**config.mk**
```make
export PLATFORM = ihp-sg13g2
export DESIGN_NAME = vc_arbiter_ctrl_flat
export DESIGN_NICKNAME = d
export VERILOG_FILES = /design/src/rtl/vc_arbiter_if.sv /design/src/rtl/vc_arbiter_ctrl.sv /design/src/flat_wrapper.sv
export SDC_FILE = /design/constraint.sdc
export NUM_CORES = 1
export LEC_CHECK = 0
export CAP_MARGIN = 15
export CORE_AREA = 20 20 83 86
export DETAILED_ROUTE_END_ITERATION = 16
export DIE_AREA = 0 0 103 106
export DONT_BUFFER_PORTS = 1
export GPL_ROUTABILITY_DRIVEN = 0
export PLACE_DENSITY = 0.57
export SLEW_MARGIN = 20
export SYNTH_ARGS = -nofsm -noshare
export SYNTH_HDL_FRONTEND = slang
export SYNTH_SLANG_ARGS = --single-unit
```
**constraint.sdc**
```tcl
create_clock -name clk -period 1.8 [get_ports clk]
set_clock_uncertainty 0.1 [all_clocks]
set_input_delay 0.18 -clock clk [delete_from_list [all_inputs] [get_ports clk]]
set_output_delay 0.18 -clock clk [all_outputs]
set_load 0.02 [all_outputs]
```
**src/rtl/vc_arbiter_if.sv**
```systemverilog
// vc_arbiter_if: bundles the FIFO-facing signals of the VC arbiter controller.
// master = controller side, slave = FIFO / configuration side.
interface vc_arbiter_if #(
   parameter int DATA_WIDTH = 6,
   parameter int UMB_WIDTH  = 4
);
   // configuration and control
   logic                  init;
   logic [UMB_WIDTH-1:0]  umb_vc0_cfg;
   logic [UMB_WIDTH-1:0]  umb_vc1_cfg;
   logic [UMB_WIDTH-1:0]  umb_down_cfg;
   // virtual-channel FIFOs
   logic                  empty_vc0;
   logic                  empty_vc1;
   logic [DATA_WIDTH-1:0] data_vc0;
   logic [DATA_WIDTH-1:0] data_vc1;
   // downstream FIFO status
   logic                  almost_full_dn;
   logic                  full_dn;
   // controller outputs
   logic                  fifo_init_n;
   logic [UMB_WIDTH-1:0]  umb_vc0;
   logic [UMB_WIDTH-1:0]  umb_vc1;
   logic [UMB_WIDTH-1:0]  umb_down;
   logic                  pop_vc0;
   logic                  pop_vc1;
   logic                  push_dn;
   logic [DATA_WIDTH-1:0] data_dn;
   logic [1:0]            state;

   modport master (
      input  init, umb_vc0_cfg, umb_vc1_cfg, umb_down_cfg,
      input  empty_vc0, empty_vc1, data_vc0, data_vc1,
      input  almost_full_dn, full_dn,
      output fifo_init_n, umb_vc0, umb_vc1, umb_down,
      output pop_vc0, pop_vc1, push_dn, data_dn, state
   );

   modport slave (
      output init, umb_vc0_cfg, umb_vc1_cfg, umb_down_cfg,
      output empty_vc0, empty_vc1, data_vc0, data_vc1,
      output almost_full_dn, full_dn,
      input  fifo_init_n, umb_vc0, umb_vc1, umb_down,
      input  pop_vc0, pop_vc1, push_dn, data_dn, state
   );
endinterface

```
**src/rtl/vc_arbiter_ctrl.sv**
```systemverilog
// vc_arbiter_ctrl: configuration sequencer and read arbiter for two VC FIFOs
// feeding one downstream FIFO. Pops are combinational; the downstream push
// follows one cycle later to line up with the FIFOs' registered read data.
// Optional feature macro: VC_WRR_EN -- weighted round robin (WEIGHT_VC0
// consecutive VC0 grants, then one VC1 grant). Undefined: strict VC0 priority.
module vc_arbiter_ctrl #(
   parameter int DATA_WIDTH = 6,
   parameter int UMB_WIDTH  = 4,
   parameter int WEIGHT_VC0 = 3
) (
   input  logic         clk,
   input  logic         reset,   // synchronous, active-low
   vc_arbiter_if.master bus
);

   localparam logic [1:0] S_RESET  = 2'd0;
   localparam logic [1:0] S_INIT   = 2'd1;
   localparam logic [1:0] S_IDLE   = 2'd2;
   localparam logic [1:0] S_ACTIVE = 2'd3;

   // the grant counter is 3 bits wide, so the weight must fit in 1..7
   if (WEIGHT_VC0 < 1 || WEIGHT_VC0 > 7) begin : g_weight_check
      $error("WEIGHT_VC0 must be in 1..7");
   end

   logic [1:0]           state_q, state_d;
   logic [UMB_WIDTH-1:0] umb_vc0_q, umb_vc1_q, umb_down_q;
   logic                 push_q;   // a pop happened last cycle
   logic                 sel_q;    // that pop was from VC1
   logic                 stall;
   logic                 can_pop;
   logic                 pop0, pop1;

   assign stall   = bus.almost_full_dn | bus.full_dn;
   assign can_pop = (state_q == S_ACTIVE) & ~bus.init & ~stall;

`ifdef VC_WRR_EN
   localparam logic [2:0] GC_MAX = 3'(WEIGHT_VC0);

   logic [2:0] gc_q, gc_d;
   logic       force_vc1;

   // VC0 has used up its weight and VC1 has something waiting
   assign force_vc1 = (gc_q == GC_MAX) & ~bus.empty_vc1;
   assign pop0      = can_pop & ~bus.empty_vc0 & ~force_vc1;
   assign pop1      = can_pop & ~bus.empty_vc1 & (force_vc1 | bus.empty_vc0);

   // grant counter: counts VC0 pops, saturates at the weight, clears on a VC1 pop
   always_comb begin
      gc_d = gc_q;
      if (state_q == S_RESET || state_q == S_INIT) begin
         gc_d = 3'd0;
      end else if (pop1) begin
         gc_d = 3'd0;
      end else if (pop0 && gc_q != GC_MAX) begin
         gc_d = gc_q + 3'd1;
      end
   end

   // grant counter register
   always_ff @(posedge clk) begin
      if (!reset) begin
         gc_q <= 3'd0;
      end else begin
         gc_q <= gc_d;
      end
   end
`else
   assign pop0 = can_pop & ~bus.empty_vc0;
   assign pop1 = can_pop & ~bus.empty_vc1 & bus.empty_vc0;
`endif

   // FSM state register
   always_ff @(posedge clk) begin
      if (!reset) begin
         state_q <= S_RESET;
      end else begin
         state_q <= state_d;
      end
   end

   // FSM next state: init always pulls back to INIT; ACTIVE drains until both VCs are empty
   always_comb begin
      state_d = state_q;
      case (state_q)
         S_RESET:  state_d = S_INIT;
         S_INIT:   if (!bus.init) state_d = S_IDLE;
         S_IDLE: begin
            if (bus.init) begin
               state_d = S_INIT;
            end else if (!bus.empty_vc0 || !bus.empty_vc1) begin
               state_d = S_ACTIVE;
            end
         end
         S_ACTIVE: begin
            if (bus.init) begin
               state_d = S_INIT;
            end else if (bus.empty_vc0 && bus.empty_vc1 && !pop0 && !pop1) begin
               state_d = S_IDLE;
            end
         end
         default:  state_d = S_RESET;
      endcase
   end

   // thresholds track the config inputs only in INIT; push pipeline follows the pops
   always_ff @(posedge clk) begin
      if (!reset) begin
         umb_vc0_q  <= '0;
         umb_vc1_q  <= '0;
         umb_down_q <= '0;
         push_q     <= 1'b0;
         sel_q      <= 1'b0;
      end else begin
         if (state_q == S_INIT) begin
            umb_vc0_q  <= bus.umb_vc0_cfg;
            umb_vc1_q  <= bus.umb_vc1_cfg;
            umb_down_q <= bus.umb_down_cfg;
         end
         push_q <= pop0 | pop1;
         sel_q  <= pop1;
      end
   end

   // FSM outputs and downstream data mux
   always_comb begin
      bus.fifo_init_n = (state_q == S_IDLE) || (state_q == S_ACTIVE);
      bus.umb_vc0     = umb_vc0_q;
      bus.umb_vc1     = umb_vc1_q;
      bus.umb_down    = umb_down_q;
      bus.pop_vc0     = pop0;
      bus.pop_vc1     = pop1;
      bus.push_dn     = push_q;
      bus.data_dn     = '0;
      if (push_q) begin
         bus.data_dn = sel_q ? bus.data_vc1 : bus.data_vc0;
      end
      bus.state       = state_q;
   end

endmodule

```
**src/flat_wrapper.sv**
```systemverilog
// flat-port wrapper written by rule: the top's interface ports become plain ports
module vc_arbiter_ctrl_flat 
#(
   parameter int DATA_WIDTH = 6,
   parameter int UMB_WIDTH  = 4,
   parameter int WEIGHT_VC0 = 3
)
  (clk, reset, bus_init, bus_umb_vc0_cfg, bus_umb_vc1_cfg, bus_umb_down_cfg, bus_empty_vc0, bus_empty_vc1, bus_data_vc0, bus_data_vc1, bus_almost_full_dn, bus_full_dn, bus_fifo_init_n, bus_umb_vc0, bus_umb_vc1, bus_umb_down, bus_pop_vc0, bus_pop_vc1, bus_push_dn, bus_data_dn, bus_state);
  vc_arbiter_if #(.DATA_WIDTH(DATA_WIDTH), .UMB_WIDTH(UMB_WIDTH)) bus_i ();
  input  logic clk;
  input  logic reset;
  input wire logic [$bits(bus_i.init)-1:0] bus_init;
  input wire logic [$bits(bus_i.umb_vc0_cfg)-1:0] bus_umb_vc0_cfg;
  input wire logic [$bits(bus_i.umb_vc1_cfg)-1:0] bus_umb_vc1_cfg;
  input wire logic [$bits(bus_i.umb_down_cfg)-1:0] bus_umb_down_cfg;
  input wire logic [$bits(bus_i.empty_vc0)-1:0] bus_empty_vc0;
  input wire logic [$bits(bus_i.empty_vc1)-1:0] bus_empty_vc1;
  input wire logic [$bits(bus_i.data_vc0)-1:0] bus_data_vc0;
  input wire logic [$bits(bus_i.data_vc1)-1:0] bus_data_vc1;
  input wire logic [$bits(bus_i.almost_full_dn)-1:0] bus_almost_full_dn;
  input wire logic [$bits(bus_i.full_dn)-1:0] bus_full_dn;
  output wire logic [$bits(bus_i.fifo_init_n)-1:0] bus_fifo_init_n;
  output wire logic [$bits(bus_i.umb_vc0)-1:0] bus_umb_vc0;
  output wire logic [$bits(bus_i.umb_vc1)-1:0] bus_umb_vc1;
  output wire logic [$bits(bus_i.umb_down)-1:0] bus_umb_down;
  output wire logic [$bits(bus_i.pop_vc0)-1:0] bus_pop_vc0;
  output wire logic [$bits(bus_i.pop_vc1)-1:0] bus_pop_vc1;
  output wire logic [$bits(bus_i.push_dn)-1:0] bus_push_dn;
  output wire logic [$bits(bus_i.data_dn)-1:0] bus_data_dn;
  output wire logic [$bits(bus_i.state)-1:0] bus_state;
  assign bus_i.init = bus_init;
  assign bus_i.umb_vc0_cfg = bus_umb_vc0_cfg;
  assign bus_i.umb_vc1_cfg = bus_umb_vc1_cfg;
  assign bus_i.umb_down_cfg = bus_umb_down_cfg;
  assign bus_i.empty_vc0 = bus_empty_vc0;
  assign bus_i.empty_vc1 = bus_empty_vc1;
  assign bus_i.data_vc0 = bus_data_vc0;
  assign bus_i.data_vc1 = bus_data_vc1;
  assign bus_i.almost_full_dn = bus_almost_full_dn;
  assign bus_i.full_dn = bus_full_dn;
  assign bus_fifo_init_n = bus_i.fifo_init_n;
  assign bus_umb_vc0 = bus_i.umb_vc0;
  assign bus_umb_vc1 = bus_i.umb_vc1;
  assign bus_umb_down = bus_i.umb_down;
  assign bus_pop_vc0 = bus_i.pop_vc0;
  assign bus_pop_vc1 = bus_i.pop_vc1;
  assign bus_push_dn = bus_i.push_dn;
  assign bus_data_dn = bus_i.data_dn;
  assign bus_state = bus_i.state;
  vc_arbiter_ctrl #(.DATA_WIDTH(DATA_WIDTH), .UMB_WIDTH(UMB_WIDTH), .WEIGHT_VC0(WEIGHT_VC0)) u_core (.clk(clk), .reset(reset), .bus(bus_i));
endmodule
```
# Yosys cells after proc, flatten, opt, wreduce, memory -nomap -nowiden
# Index checks and enable logic that the tools add are counted.
word_totals:
  memories: 0
  latch_bits: 0
  out_inout_bits: 24
  mem_bits_ro: 0
  input_bits: 31
  ramBits: 0
  register_bits: 16
op_classes:
  n_shift: 0
  addsub: 0
  n_mux: 8
  n_mul: 0
  order_cmp: 0
  div: 0
  reduce_logical: 11
  bitwise: 11
  n_eq_ne: 6
op_table:
  columns: ["operator", "n"]
  rows:
  - ["$mux W6", 2]
  - ["$mux W2", 5]
  - ["$pmux W2 S4", 1]
  - ["$and A1 B1 Y1", 5]
  - ["$eq A2 B2 Y1 const B", 2]
  - ["$logic_not A1 Y1", 4]
  - ["$not A1 Y1", 4]
  - ["$logic_and A1 B1 Y1", 3]
  - ["$ne A3 B2 Y1 const B", 1]
  - ["$ne A3 B3 Y1 const B", 1]
  - ["$reduce_and A3 Y1", 1]
  - ["$eq A2 B1 Y1 const B", 1]
  - ["$logic_not A2 Y1", 1]
  - ["$logic_or A1 B1 Y1", 2]
  - ["$ne A2 B2 Y1 const B", 1]
  - ["$or A1 B1 Y1", 2]

# Depth between registers and ports, before layout
# Gate-level depths: netlist of run 1.
logic_depth:
  word_depth: 10
  mapped_depth: 4
  mapped_depth_nobuf: 3

# Worst setup path after synthesis of run 1
# Ideal clock, no wire load.
synth_timing:
  kind: "reg2out"
  startpoint: "register u_core.state_q[1] (netlist: u_core.bus.state[1])"
  endpoint: "output bus_pop_vc1"
  arrival_ps: 720
  stages_incl_launch_ff: 3
  setup_slack_ps: 800
  t_required_ps: 1520
  cell_sequence: "dfrbpq_1 -> nand4_1 -> nor3_1"
synth_via:
  elab_chain_len: 5
synth_rtl:
  columns: ["item", "line_no", "text"]
  rows:
  - ["start, declared", "vc_arbiter_ctrl.sv:26", "logic [1:0] state_q, state_d;"]
  - ["start signal, assigned", "vc_arbiter_ctrl.sv:78", "state_q <= state_d;"]
  - ["$eq A2 B2 Y1", "vc_arbiter_ctrl.sv:35", "assign can_pop = (state_q == S_ACTIVE) & ~bus.init & ~stall;"]
  - ["$and A1 B1 Y1 (2 in series)", "vc_arbiter_ctrl.sv:35", null]
  - ["$and A1 B1 Y1 (2 in series)", "vc_arbiter_ctrl.sv:70", "assign pop1 = can_pop & ~bus.empty_vc1 & bus.empty_vc0;"]
  - ["end, declared", "flat_wrapper.sv:27", "output wire logic [$bits(bus_i.pop_vc1)-1:0] bus_pop_vc1;"]
# No other way between the ends.

# Worst setup path in the final report of run 1
# Ends and elaborated chain as after synthesis.

==> results of run 1 <==
worst max path at each step:
| stage | start | end | slack, ps | depth (start not counted) |
|---|---|---|---|---|
| 5_1_grt | u_core.bus.state[1] | bus_pop_vc1 | 290 | 2 |
| 6_report | u_core.bus.state[1] | bus_pop_vc1 | 390 | 2 |
| 2_1_floorplan | u_core.bus.state[1] | bus_pop_vc1 | 800 | 2 |
| 3_5_place_dp | u_core.bus.state[1] | bus_pop_vc1 | 610 | 2 |
| 3_3_place_gp | u_core.bus.state[1] | bus_pop_vc1 | 620 | 2 |
| 4_1_cts | u_core.bus.state[1] | bus_pop_vc1 | 390 | 2 |
power by group through the flow:
| stage | Combinational [mW] | Clock [mW] | Sequential, mW |
|---|---|---|---|
| after floorplan | 0.0533 | 0 | 0.525 |
| final | 0.0742 | 0.130 | 0.523 |
| after global routing | 0.0816 | 0.152 | 0.525 |
| after detailed placement | 0.0532 | 0 | 0.531 |
| after CTS | 0.0730 | 0.138 | 0.524 |
| after global placement | 0.0516 | 0 | 0.531 |
metal layers:
layer / vias to the layer above / wire (um) / GRT usage (%)
Metal2: 290 / 1840 / 11.1
Metal5: - / 0 / 0
Metal4: 0 / 15 / 0
Metal3: 6 / 1380 / 6.78
Metal1: 347 / - / -
per-stage QoR:
step | cell area [um^2] | hold WS (ps)
after global placement | 1620 | 143
after detailed placement | 1620 | 144
after CTS | 1890 | 0.840
after global routing | 1910 | 22.9
after floorplan | 1650 | 139
final | 1910 | 31.3
flip-flops by register name, indices dropped and copies added (netlist names):
name and cells:
u_core.bus.push_dn 1, u_core.sel_q 1, u_core.bus.umb_vc1 4, u_core.bus.state 2, u_core.bus.umb_vc0 4, u_core.bus.umb_down 4
final cells by class:
cell class / count / area share (%)
Clock buffer: 5 / 2.38
Inverter: 3 / 0.856
Multi-Input combinational cell: 60 / 34.9
Sequential cell: 16 / 41.1
Tie cell: 16 / 6.08
Timing Repair Buffer: 20 / 14.7
cell usage after synthesis (all sizes together):
master / n
and2: 7
dfrbpq: 16
tiehi: 1
buf: 5
nand2: 12
nor4: 1
nor3: 3
inv: 3
nor2: 3
nand4: 1
a221oi: 1
a21oi: 12
mux2: 6
nor2b: 2
nand2b: 12
logic make-up after synthesis:
kind of cell           share of synthesized area, %
AND/OR/NAND/NOR                                24.9
flip-flops                                     50.7
AO/OA/AOI/OAI                                  11.2
buffers and inverters                          5.75
multiplexers                                   7.04
other                                         0.469
==> metrics.md, run 1 <==
| Metric | Value |
|---|---|
| Pwr/cell area | 381 nW/um^2 |
| Core footprint | 3770 um^2 |
| Placed cells | 100 |
| Final Hold Fails | 0 |
| Yosys warning count | 1 |
| Final HPWL DP | 2650 um |
| Setup ws final | 392 ps |
| Overall routed net length | 3240 um |
| Min-Delay Endpoint | u_core.bus.state[0] |
| Largest area contributor in the netlist | dfrbpq_1 |
| ANT nets after route | 0 |
| Buf/Inv on CP | 0 |
| Synth Register Bits | 16 |
| Req. time, crit path | 1520 ps |
| Initial core utilization | 41.0% |
| Routed WL per cell | 27.0 um |
| Area of the multi-input gates | 666 um^2 |
| Sw Share | 17.6% |
| Max-fanout violation count | 0 |
| Seq/Total Area, Yosys | 50.7% |
| H-tree levels | 2 |
| Cells after Synth | 85 |
| Post-layout util | 50.6% |
| Status | finished, final reports clean |
| Reg power frac | 71.9% |
| 1st-iter DRT viols | 28 |
| Tap cells | 0 |
| Cell variety after synth | 20 |
| Post CTS Setup Buffer Count | 0 |
| TNS Setup | 0 ps |
| Worst r2r path cells | 4 |
| Hold depth | 2 |
| Proportion of layout cells with a drive suffix above 1 | 20.0% |
| CTS Root Cell | buf_2 |
| Post-route clock period utilization | 78.2% |
| Maximum capacitance violations | 0 |
| CTS tree | built |
| Synth area leaders | dfrbpq_1 51%, a21oi_2 8.5%, mux2_1 7.0%, nand2b_1 7.0%, nand2_2 6.3% |
| Clock share of power | 17.9% |
| Worst slew pin tran | 344 ps |
| GR Util All Layers | 4.32% |
| Clock Tree Buf Depth | 2 |
| Detailed-route DRC error count | 0 |
| Initial antenna violation count | 0 |
| FILL cells | 222 |
| Hold crit path type | in2reg |
| Worst vdd ir | 0.00185 V |
| Int Power | 0.599 mW |
| Final Power | 0.727 mW |
| Die Ht | 106 um |
| Switching Power | 0.128 mW |
| Post-CTS resize count | 0 |
| P_leak | 126 nW |
| Antenna Cells | 0 |
| Die area | 10900 um^2 |
| CP top delay family | simple AND/OR/NAND/NOR gates |
| Nets | 153 |
| Vias | 643 |
| Drt first pass iters | 4 |
| Reg clk slew, reported paths | 50 ps |
| Number of port buffers | 0 |
| Congestion Overflow GR | 0 |
| Startpoint types | flop |
| CP arrival | 1130 ps |
| Die X | 103 um |
| First-pass GRT wire length | 4790 um |
| Num CTS Buffers | 5 |
| RR Endpoint | u_core.bus.umb_vc1[1] |
| Core Rows | 16 |
| Syn Area/Cell | 18.2 um^2 |
| Clock sinks | 16 |
| Area fraction of the dominant cell type after synthesis | 50.7% |
| F_max | 710 MHz |
| R2R setup slack | 660 ps |
| Max-slew violation count | 0 |
| Worst-Skew Late Latency | 180 ps |
| Min Tclk post-route | 1410 ps |
| Most frequent cells in the layout | 16 x dfrbpq_1, 16 x tiehi, 15 x dlygate4sd3_1, 12 x nand2b_1 |
| RR Startpoint | u_core.bus.state[0] |
| Slew Limit Headroom | 86.3% |
| Critical setup path kind | reg2out |
| Critical Path Sink Type | output pin |
| Worst slack, placed | 607 ps |
| Hold_sp | bus_init |
| Largest net degree at the start of global routing | 9 |
| Final setup fails | 0 |
| Non-filler cells, final | 120 |
| Netlist Area Pre-Place | 1550 um^2 |
| RSZ-0062 raised after global routing | no |
| # IOs | 55 |
| Worst path max stage delay | 350 ps |
| Max Fanout on Critical Path | 6 |
| Part of the power in combinational logic | 10.2% |
| CTS Hold Bufs | 14 |
| P&R area growth vs syn | 23.5% |
| Vias in the first global route | 674 |
| CP cell instances | nand4_1 -> nor3_1 |
| Storage element area | 784 um^2 |
| Critical-path top delay cell | nor3_1 |
| Mean number of vias per cell | 5.36 |
Note: power is estimated with default switching activity, not from simulation.
==> inputs of run 2 (changes only) <==
==> constraint.sdc (replaced) <==
create_clock -name clk -period 1.45 [get_ports clk]
set_clock_uncertainty 0.1 [all_clocks]
set_input_delay 0.145 -clock clk [delete_from_list [all_inputs] [get_ports clk]]
set_output_delay 0.145 -clock clk [all_outputs]
set_load 0.02 [all_outputs]
==> run 2 against run 1 <==
- wire length up 5.3%
- via count up 2.6%
- largest cell class unchanged
- worst setup slack worse by 270 ps
- count of clock-buffer cells in the layout unchanged
- highest routed layer unchanged
- utilization up 0.67 points
- sequential share of layout area down 0.45 points
==> metrics.md, run 2 (synthesized netlist as in run 1, its figures left out) <==
| Metric | Value |
|---|---|
| Tap cells | 0 (unchanged) |
| Setup ws final | 122 ps (was 392 ps) |
| Hold_sp | bus_init (unchanged) |
| CP Launch Point | bus_init (was u_core.bus.state[1]) |
| Min-Delay Endpoint | u_core.bus.state[0] (unchanged) |
| Pwr/cell area | 469 nW/um^2 (was 381 nW/um^2) |
| Final Hold Fails | 0 (unchanged) |
| Slew Limit Headroom | 89.8% (was 86.3%) |
| Maximum capacitance violations | 0 (unchanged) |
| Die Ht | 106 um (unchanged) |
| Worst slew pin tran | 255 ps (was 344 ps) |
| Req. time, crit path | 1210 ps (was 1520 ps) |
| Startpoint types | input port (was flop) |
| Worst-Skew Late Latency | 180 ps (about the same) |
| Worst path max stage delay | 380 ps (was 350 ps) |
| Congestion Overflow GR | 0 (unchanged) |
| Max-fanout violation count | 0 (unchanged) |
| P_leak | 124 nW (was 126 nW) |
| Hold depth | 2 (unchanged) |
| Die X | 103 um (unchanged) |
| Critical-path top delay cell | dlygate4sd3_1 (was nor3_1) |
| Proportion of layout cells with a drive suffix above 1 | 21.1% (was 20.0%) |
| Min Tclk post-route | 1330 ps |
| Final HPWL DP | 2720 um (was 2650 um) |
| Worst vdd ir | 0.00419 V (was 0.00185 V) |
| Cell area after layout | 1930 um^2 (was 1910 um^2) |
| Switching Power | 0.163 mW (was 0.128 mW) |
| Drt first pass iters | 4 (unchanged) |
| Num CTS Buffers | 5 (unchanged) |
| Die area | 10900 um^2 (unchanged) |
| CP cell instances | dlygate4sd3_1 -> inv_1 -> nand4_1 -> buf_1 -> nor3_1 -> buf_1 (was nand4_1 -> nor3_1) |
| Hold_ws | 15.8 ps (was 31.3 ps) |
| Cell mode on critical path | buf_1 |
| Worst slack, placed | 321 ps (was 607 ps) |
| Area of the multi-input gates | 666 um^2 (unchanged) |
| Status | finished, final reports clean (unchanged) |
| CP top delay family | buffers and inverters (was simple AND/OR/NAND/NOR gates) |
| Largest net degree at the start of global routing | 9 (unchanged) |
| CTS tree | built (unchanged) |
| Clock sinks | 16 (unchanged) |
| Placed cells | 101 (was 100) |
| RR Startpoint | u_core.bus.state[1] (was u_core.bus.state[0]) |
| Number of port buffers | 0 (unchanged) |
| Post-layout util | 51.2% (was 50.6%) |
| Reg power frac | 71.7% (was 71.9%) |
| Initial antenna violation count | 0 (unchanged) |
| Final Power | 0.907 mW (was 0.727 mW) |
| Max-slew violation count | 0 (unchanged) |
| Int Power | 0.743 mW (was 0.599 mW) |
| CTS Root Cell | buf_2 (unchanged) |
| FILL cells | 225 (was 222) |
| RSZ-0062 raised after global routing | no (unchanged) |
| TNS Setup | 0 ps (unchanged) |
| Clock share of power | 18.1% (was 17.9%) |
| Final setup fails | 0 (unchanged) |
| P&R area growth vs syn | 25.1% (was 23.5%) |
| Core footprint | 3770 um^2 (unchanged) |
| Routed WL per cell | 27.8 um (was 27.0 um) |
| Clock Tree Buf Depth | 2 (unchanged) |
| Non-filler cells, final | 123 (was 120) |
| Nets | 156 (was 153) |
| 1st-iter DRT viols | 31 (was 28) |
| F_max | 753 MHz |
| GR Util All Layers | 4.50% (was 4.32%) |
| Detailed-route DRC error count | 0 (unchanged) |
| Post-Place Cell Area | 1630 um^2 (was 1620 um^2) |
| Max Fanout on Critical Path | 3 (was 6) |
| Storage element area | 786 um^2 (was 784 um^2) |
| Critical Path Sink Type | output pin (unchanged) |
| Most common cell after layout, fill and taps aside | tiehi |
| RR Endpoint | u_core.sel_q (was u_core.bus.umb_vc1[1]) |
| Initial core utilization | 41.0% (unchanged) |
| First-pass GRT wire length | 4990 um (was 4790 um) |
| Vias in the first global route | 683 (was 674) |
| # IOs | 55 (unchanged) |
| Worst r2r path cells | 3 (was 4) |
| CP arrival | 1080 ps (was 1130 ps) |
| Sw Share | 18.0% (was 17.6%) |
| Antenna Cells | 0 (unchanged) |
| R2R setup slack | 190 ps (was 660 ps) |
| Core Rows | 16 (unchanged) |
| Overall routed net length | 3410 um (was 3240 um) |
| ANT nets after route | 0 (unchanged) |
| H-tree levels | 2 (unchanged) |
| Mean number of vias per cell | 5.37 (was 5.36) |
| Post-route clock period utilization | 91.6% |
| Hold crit path type | in2reg (unchanged) |
| Reg clk slew, reported paths | 50 ps (about the same) |
| Buf/Inv on CP | 4 (was 0) |
| Most frequent cells in the layout | 16 x tiehi, 15 x dlygate4sd3_1, 15 x dfrbpq_1, 12 x nand2b_1 (was 16 x dfrbpq_1, 16 x tiehi, 15 x dlygate4sd3_1, 12 x nand2b_1) |
| Vias | 660 (was 643) |
| Part of the power in combinational logic | 10.2% (about the same) |
| Critical setup path kind | in2out (was reg2out) |
run 2: power by group through the flow:
stage	sequential (mW)	clock, mW	combinational (mW)
floorplan	0.652	0	0.0661
global placement	0.659	0	0.0646
detailed placement	0.660	0	0.0665
CTS	0.650	0.174	0.0917
global route	0.652	0.190	0.102
finish	0.650	0.164	0.0923
run 2: cell type report:
type	instances	area share [%]
sequential	16	40.6
multi-input combinational	60	34.4
timing repair buffer	23	15.8
tie	16	6.00
inverter	3	0.844
clock buffer	5	2.35
run 2: worst max path at each step:
stage / endpoint / slack, ps / depth (start not counted)
CTS: u_core.sel_q / 80 / 3
detailed placement: u_core.bus.umb_vc1[2] / 320 / 4
global route: bus_pop_vc1 / 50 / 6
floorplan: bus_pop_vc1 / 490 / 2
global placement: bus_pop_vc1 / 360 / 3
finish: bus_pop_vc1 / 120 / 6
run 2: timing repair:
item,in CTS,in global routing
resized for setup,0,1
hold buffers,15,0
hold endpoints to repair,16,0
endpoints found under the setup margin,0,1
setup buffers,0,2
run 2: per-layer routing:
layer | vias to the layer above | GRT usage [%] | wire length, um
Metal1 | 353 | - | -
Metal2 | 303 | 11.9 | 1980
Metal3 | 4 | 6.85 | 1420
Metal4 | 0 | 0 | 8
Metal5 | - | 0 | 0
==> inputs of run 3 (changes only) <==
--- a/config.mk
+++ b/config.mk
@@ -5,6 +5,7 @@
 export SDC_FILE = /design/constraint.sdc
 export NUM_CORES = 1
 export LEC_CHECK = 0
+export ABC_CLOCK_PERIOD_IN_PS = 1450
 export CAP_MARGIN = 15
 export CORE_AREA = 20 20 83 86
 export DETAILED_ROUTE_END_ITERATION = 16
==> constraint.sdc (replaced) <==
create_clock -name clk -period 1.45 [get_ports clk]
set_clock_uncertainty 0.1 [all_clocks]
set_input_delay 0.29 -clock clk [delete_from_list [all_inputs] [get_ports clk]]
set_output_delay 0.29 -clock clk [all_outputs]
set_load 0.02 [all_outputs]
==> run 3 against run 2 <==
- die area unchanged
- cell count decreased by 12%
- clock power increased by 2%
- sequential power about the same
- non-clock buffer count decreased by 15
- critical path type is now reg2out
- largest cell class unchanged
- largest power group unchanged
==> metrics.md, run 3 (synthesized netlist as in run 1, its figures left out) <==
| Metric | Value |
|---|---|
| Status | finished, final reports clean (unchanged) |
| Largest net degree at the start of global routing | 9 (unchanged) |
| Req. time, crit path | 1060 ps (was 1210 ps) |
| Reg clk slew, reported paths | 60 ps (was 50 ps) |
| 1st-iter DRT viols | 31 (unchanged) |
| Core footprint | 3770 um^2 (unchanged) |
| Die Ht | 106 um (unchanged) |
| Worst r2r path cells | 4 (was 3) |
| Drt first pass iters | 4 (unchanged) |
| Antenna Cells | 0 (unchanged) |
| F_max | 733 MHz (was 753 MHz) |
| Post CTS Setup Buffer Count | 0 (unchanged) |
| Hold_ws | 46.9 ps (was 15.8 ps) |
| Part of the power in combinational logic | 7.8% (was 10.2%) |
| Overall routed net length | 3160 um (was 3410 um) |
| CTS Root Cell | buf_2 (unchanged) |
| RSZ-0062 raised after global routing | no (unchanged) |
| Initial core utilization | 41.0% (unchanged) |
| CTS Hold Bufs | 0 (was 15) |
| Most frequent cells in the layout | 16 x dfrbpq_1, 16 x tiehi, 12 x nand2b_1, 9 x a21oi_2, 9 x nand2_2 (was 16 x tiehi, 15 x dlygate4sd3_1, 15 x dfrbpq_1, 12 x nand2b_1) |
| Cell area after layout | 1690 um^2 (was 1930 um^2) |
| Die area | 10900 um^2 (unchanged) |
| H-tree levels | 2 (unchanged) |
| Vias in the first global route | 632 (was 683) |
| ANT nets after route | 0 (unchanged) |
| Clock sinks | 16 (unchanged) |
| Critical Path Sink Type | output pin (unchanged) |
| Post-route clock period utilization | 94.1% (was 91.6%) |
| # IOs | 55 (unchanged) |
| Worst slack, placed | 182 ps (was 321 ps) |
| Post-Place Cell Area | 1630 um^2 (about the same) |
| Vias | 571 (was 660) |
| Tap cells | 0 (unchanged) |
| Pwr/cell area | 523 nW/um^2 (was 469 nW/um^2) |
| Startpoint types | flop (was input port) |
| Final setup fails | 0 (unchanged) |
| Proportion of layout cells with a drive suffix above 1 | 24.1% (was 21.1%) |
| CP arrival | 970 ps (was 1080 ps) |
| Worst slew pin tran | 231 ps (was 255 ps) |
| Hold depth | 1 (was 2) |
| Num CTS Buffers | 5 (unchanged) |
| Worst-Skew Late Latency | 190 ps (was 180 ps) |
| Hold crit path type | in2reg (unchanged) |
| Max-fanout violation count | 0 (unchanged) |
| TNS Setup | 0 ps (unchanged) |
| Initial antenna violation count | 0 (unchanged) |
| Nets | 141 (was 156) |
| Post-CTS resize count | 0 (unchanged) |
| Congestion Overflow GR | 0 (unchanged) |
| Routed WL per cell | 29.3 um (was 27.8 um) |
| Core Rows | 16 (unchanged) |
| Max-slew violation count | 0 (unchanged) |
| Min Tclk post-route | 1360 ps (was 1330 ps) |
| P&R area growth vs syn | 9.27% (was 25.1%) |
| Detailed-route DRC error count | 0 (unchanged) |
| Die X | 103 um (unchanged) |
| GR Util All Layers | 4.33% (was 4.50%) |
| WL Metal4 | 0 um (was 8 um) |
| Metal3 wire length | 1370 um (was 1420 um) |
| Slew Limit Headroom | 90.8% (was 89.8%) |
| Number of port buffers | 0 (unchanged) |
| Reg power frac | 73.2% (was 71.7%) |
| Mean number of vias per cell | 5.29 (was 5.37) |
| P_leak | 136 nW (was 124 nW) |
| Switching Power | 0.161 mW (was 0.163 mW) |
| CTS tree | built (unchanged) |
| WL Metal2 | 1790 um (was 1980 um) |
| Clock Tree Buf Depth | 2 (unchanged) |
| Maximum capacitance violations | 0 (unchanged) |
| Int Power | 0.723 mW (was 0.743 mW) |
| Sw Share | 18.2% (was 18.0%) |
| Max Fanout on Critical Path | 4 (was 3) |
| First-pass GRT wire length | 4600 um (was 4990 um) |
| Critical setup path kind | reg2out (was in2out) |
| Final Hold Fails | 0 (unchanged) |
| Final HPWL DP | 2650 um (was 2720 um) |
| Setup ws final | 85.7 ps (was 122 ps) |
| Worst vdd ir | 0.00121 V (was 0.00419 V) |
| Clock share of power | 19.0% (was 18.1%) |
-- run 3: cell types whose count changed in the layout (fill, tap and decap cells not counted) --
| cell | previous run | this run |
|---|---|---|
| buf_2 | 6 | 7 |
| dlygate4sd3_1 | 15 | 0 |
| buf_1 | 7 | 6 |
| dfrbpq_1 | 15 | 16 |
| dfrbpq_2 | 1 | 0 |
-- run 3: power by group through the flow --
stage               registers (mW)  clock network, mW  logic [mW]
global route                 0.649              0.194      0.0776
global placement             0.657                  0      0.0673
floorplan                    0.652                  0      0.0661
detailed placement           0.657                  0      0.0689
finish                       0.647              0.168      0.0689
CTS                          0.648              0.173      0.0690
-- run 3: area by class of cell --
class,instances,area [um^2]
Timing Repair Buffer,8,61.7
Clock buffer,5,45.4
Multi-Input combinational cell,60,666
Sequential cell,16,784
Fill cell,235,2080
Inverter,3,16.3
Tie cell,16,116
-- run 3: worst max-delay path, stage by stage (launching register included) --
cell      delay (ps)
dfrbpq_1         280
nand4_1          130
buf_2            120
nor3_1           100
buf_1            150
-- run 3: per-layer routing --
layer | vias to the layer above | track usage (%) | share of wire [%]
Metal2 | 249 | 11.4 | 57
Metal5 | - | 0 | 0
Metal1 | 322 | - | -
Metal4 | 0 | 0 | 0
Metal3 | 0 | 6.68 | 43
-- run 3: final timing paths --
kind	end	slack [ps]	start
setup reg to reg	u_core.bus.umb_down[0]	310	u_core.bus.state[0]
hold reg to reg	u_core.bus.umb_down[3]	280	u_core.bus.umb_down[3]
hold / removal	u_core.bus.state[1]	50	bus_init
setup / recovery	bus_pop_vc1	90	u_core.bus.state[0]
-- run 3: stage by stage --
step	utilization, %	total power [mW]	instances
2_1_floorplan	-	0.718	100
3_3_place_gp	43.3	0.724	102
3_5_place_dp	43.3	0.726	102
4_1_cts	44.5	0.890	107
5_1_grt	44.8	0.920	108
6_report	44.8	0.884	108
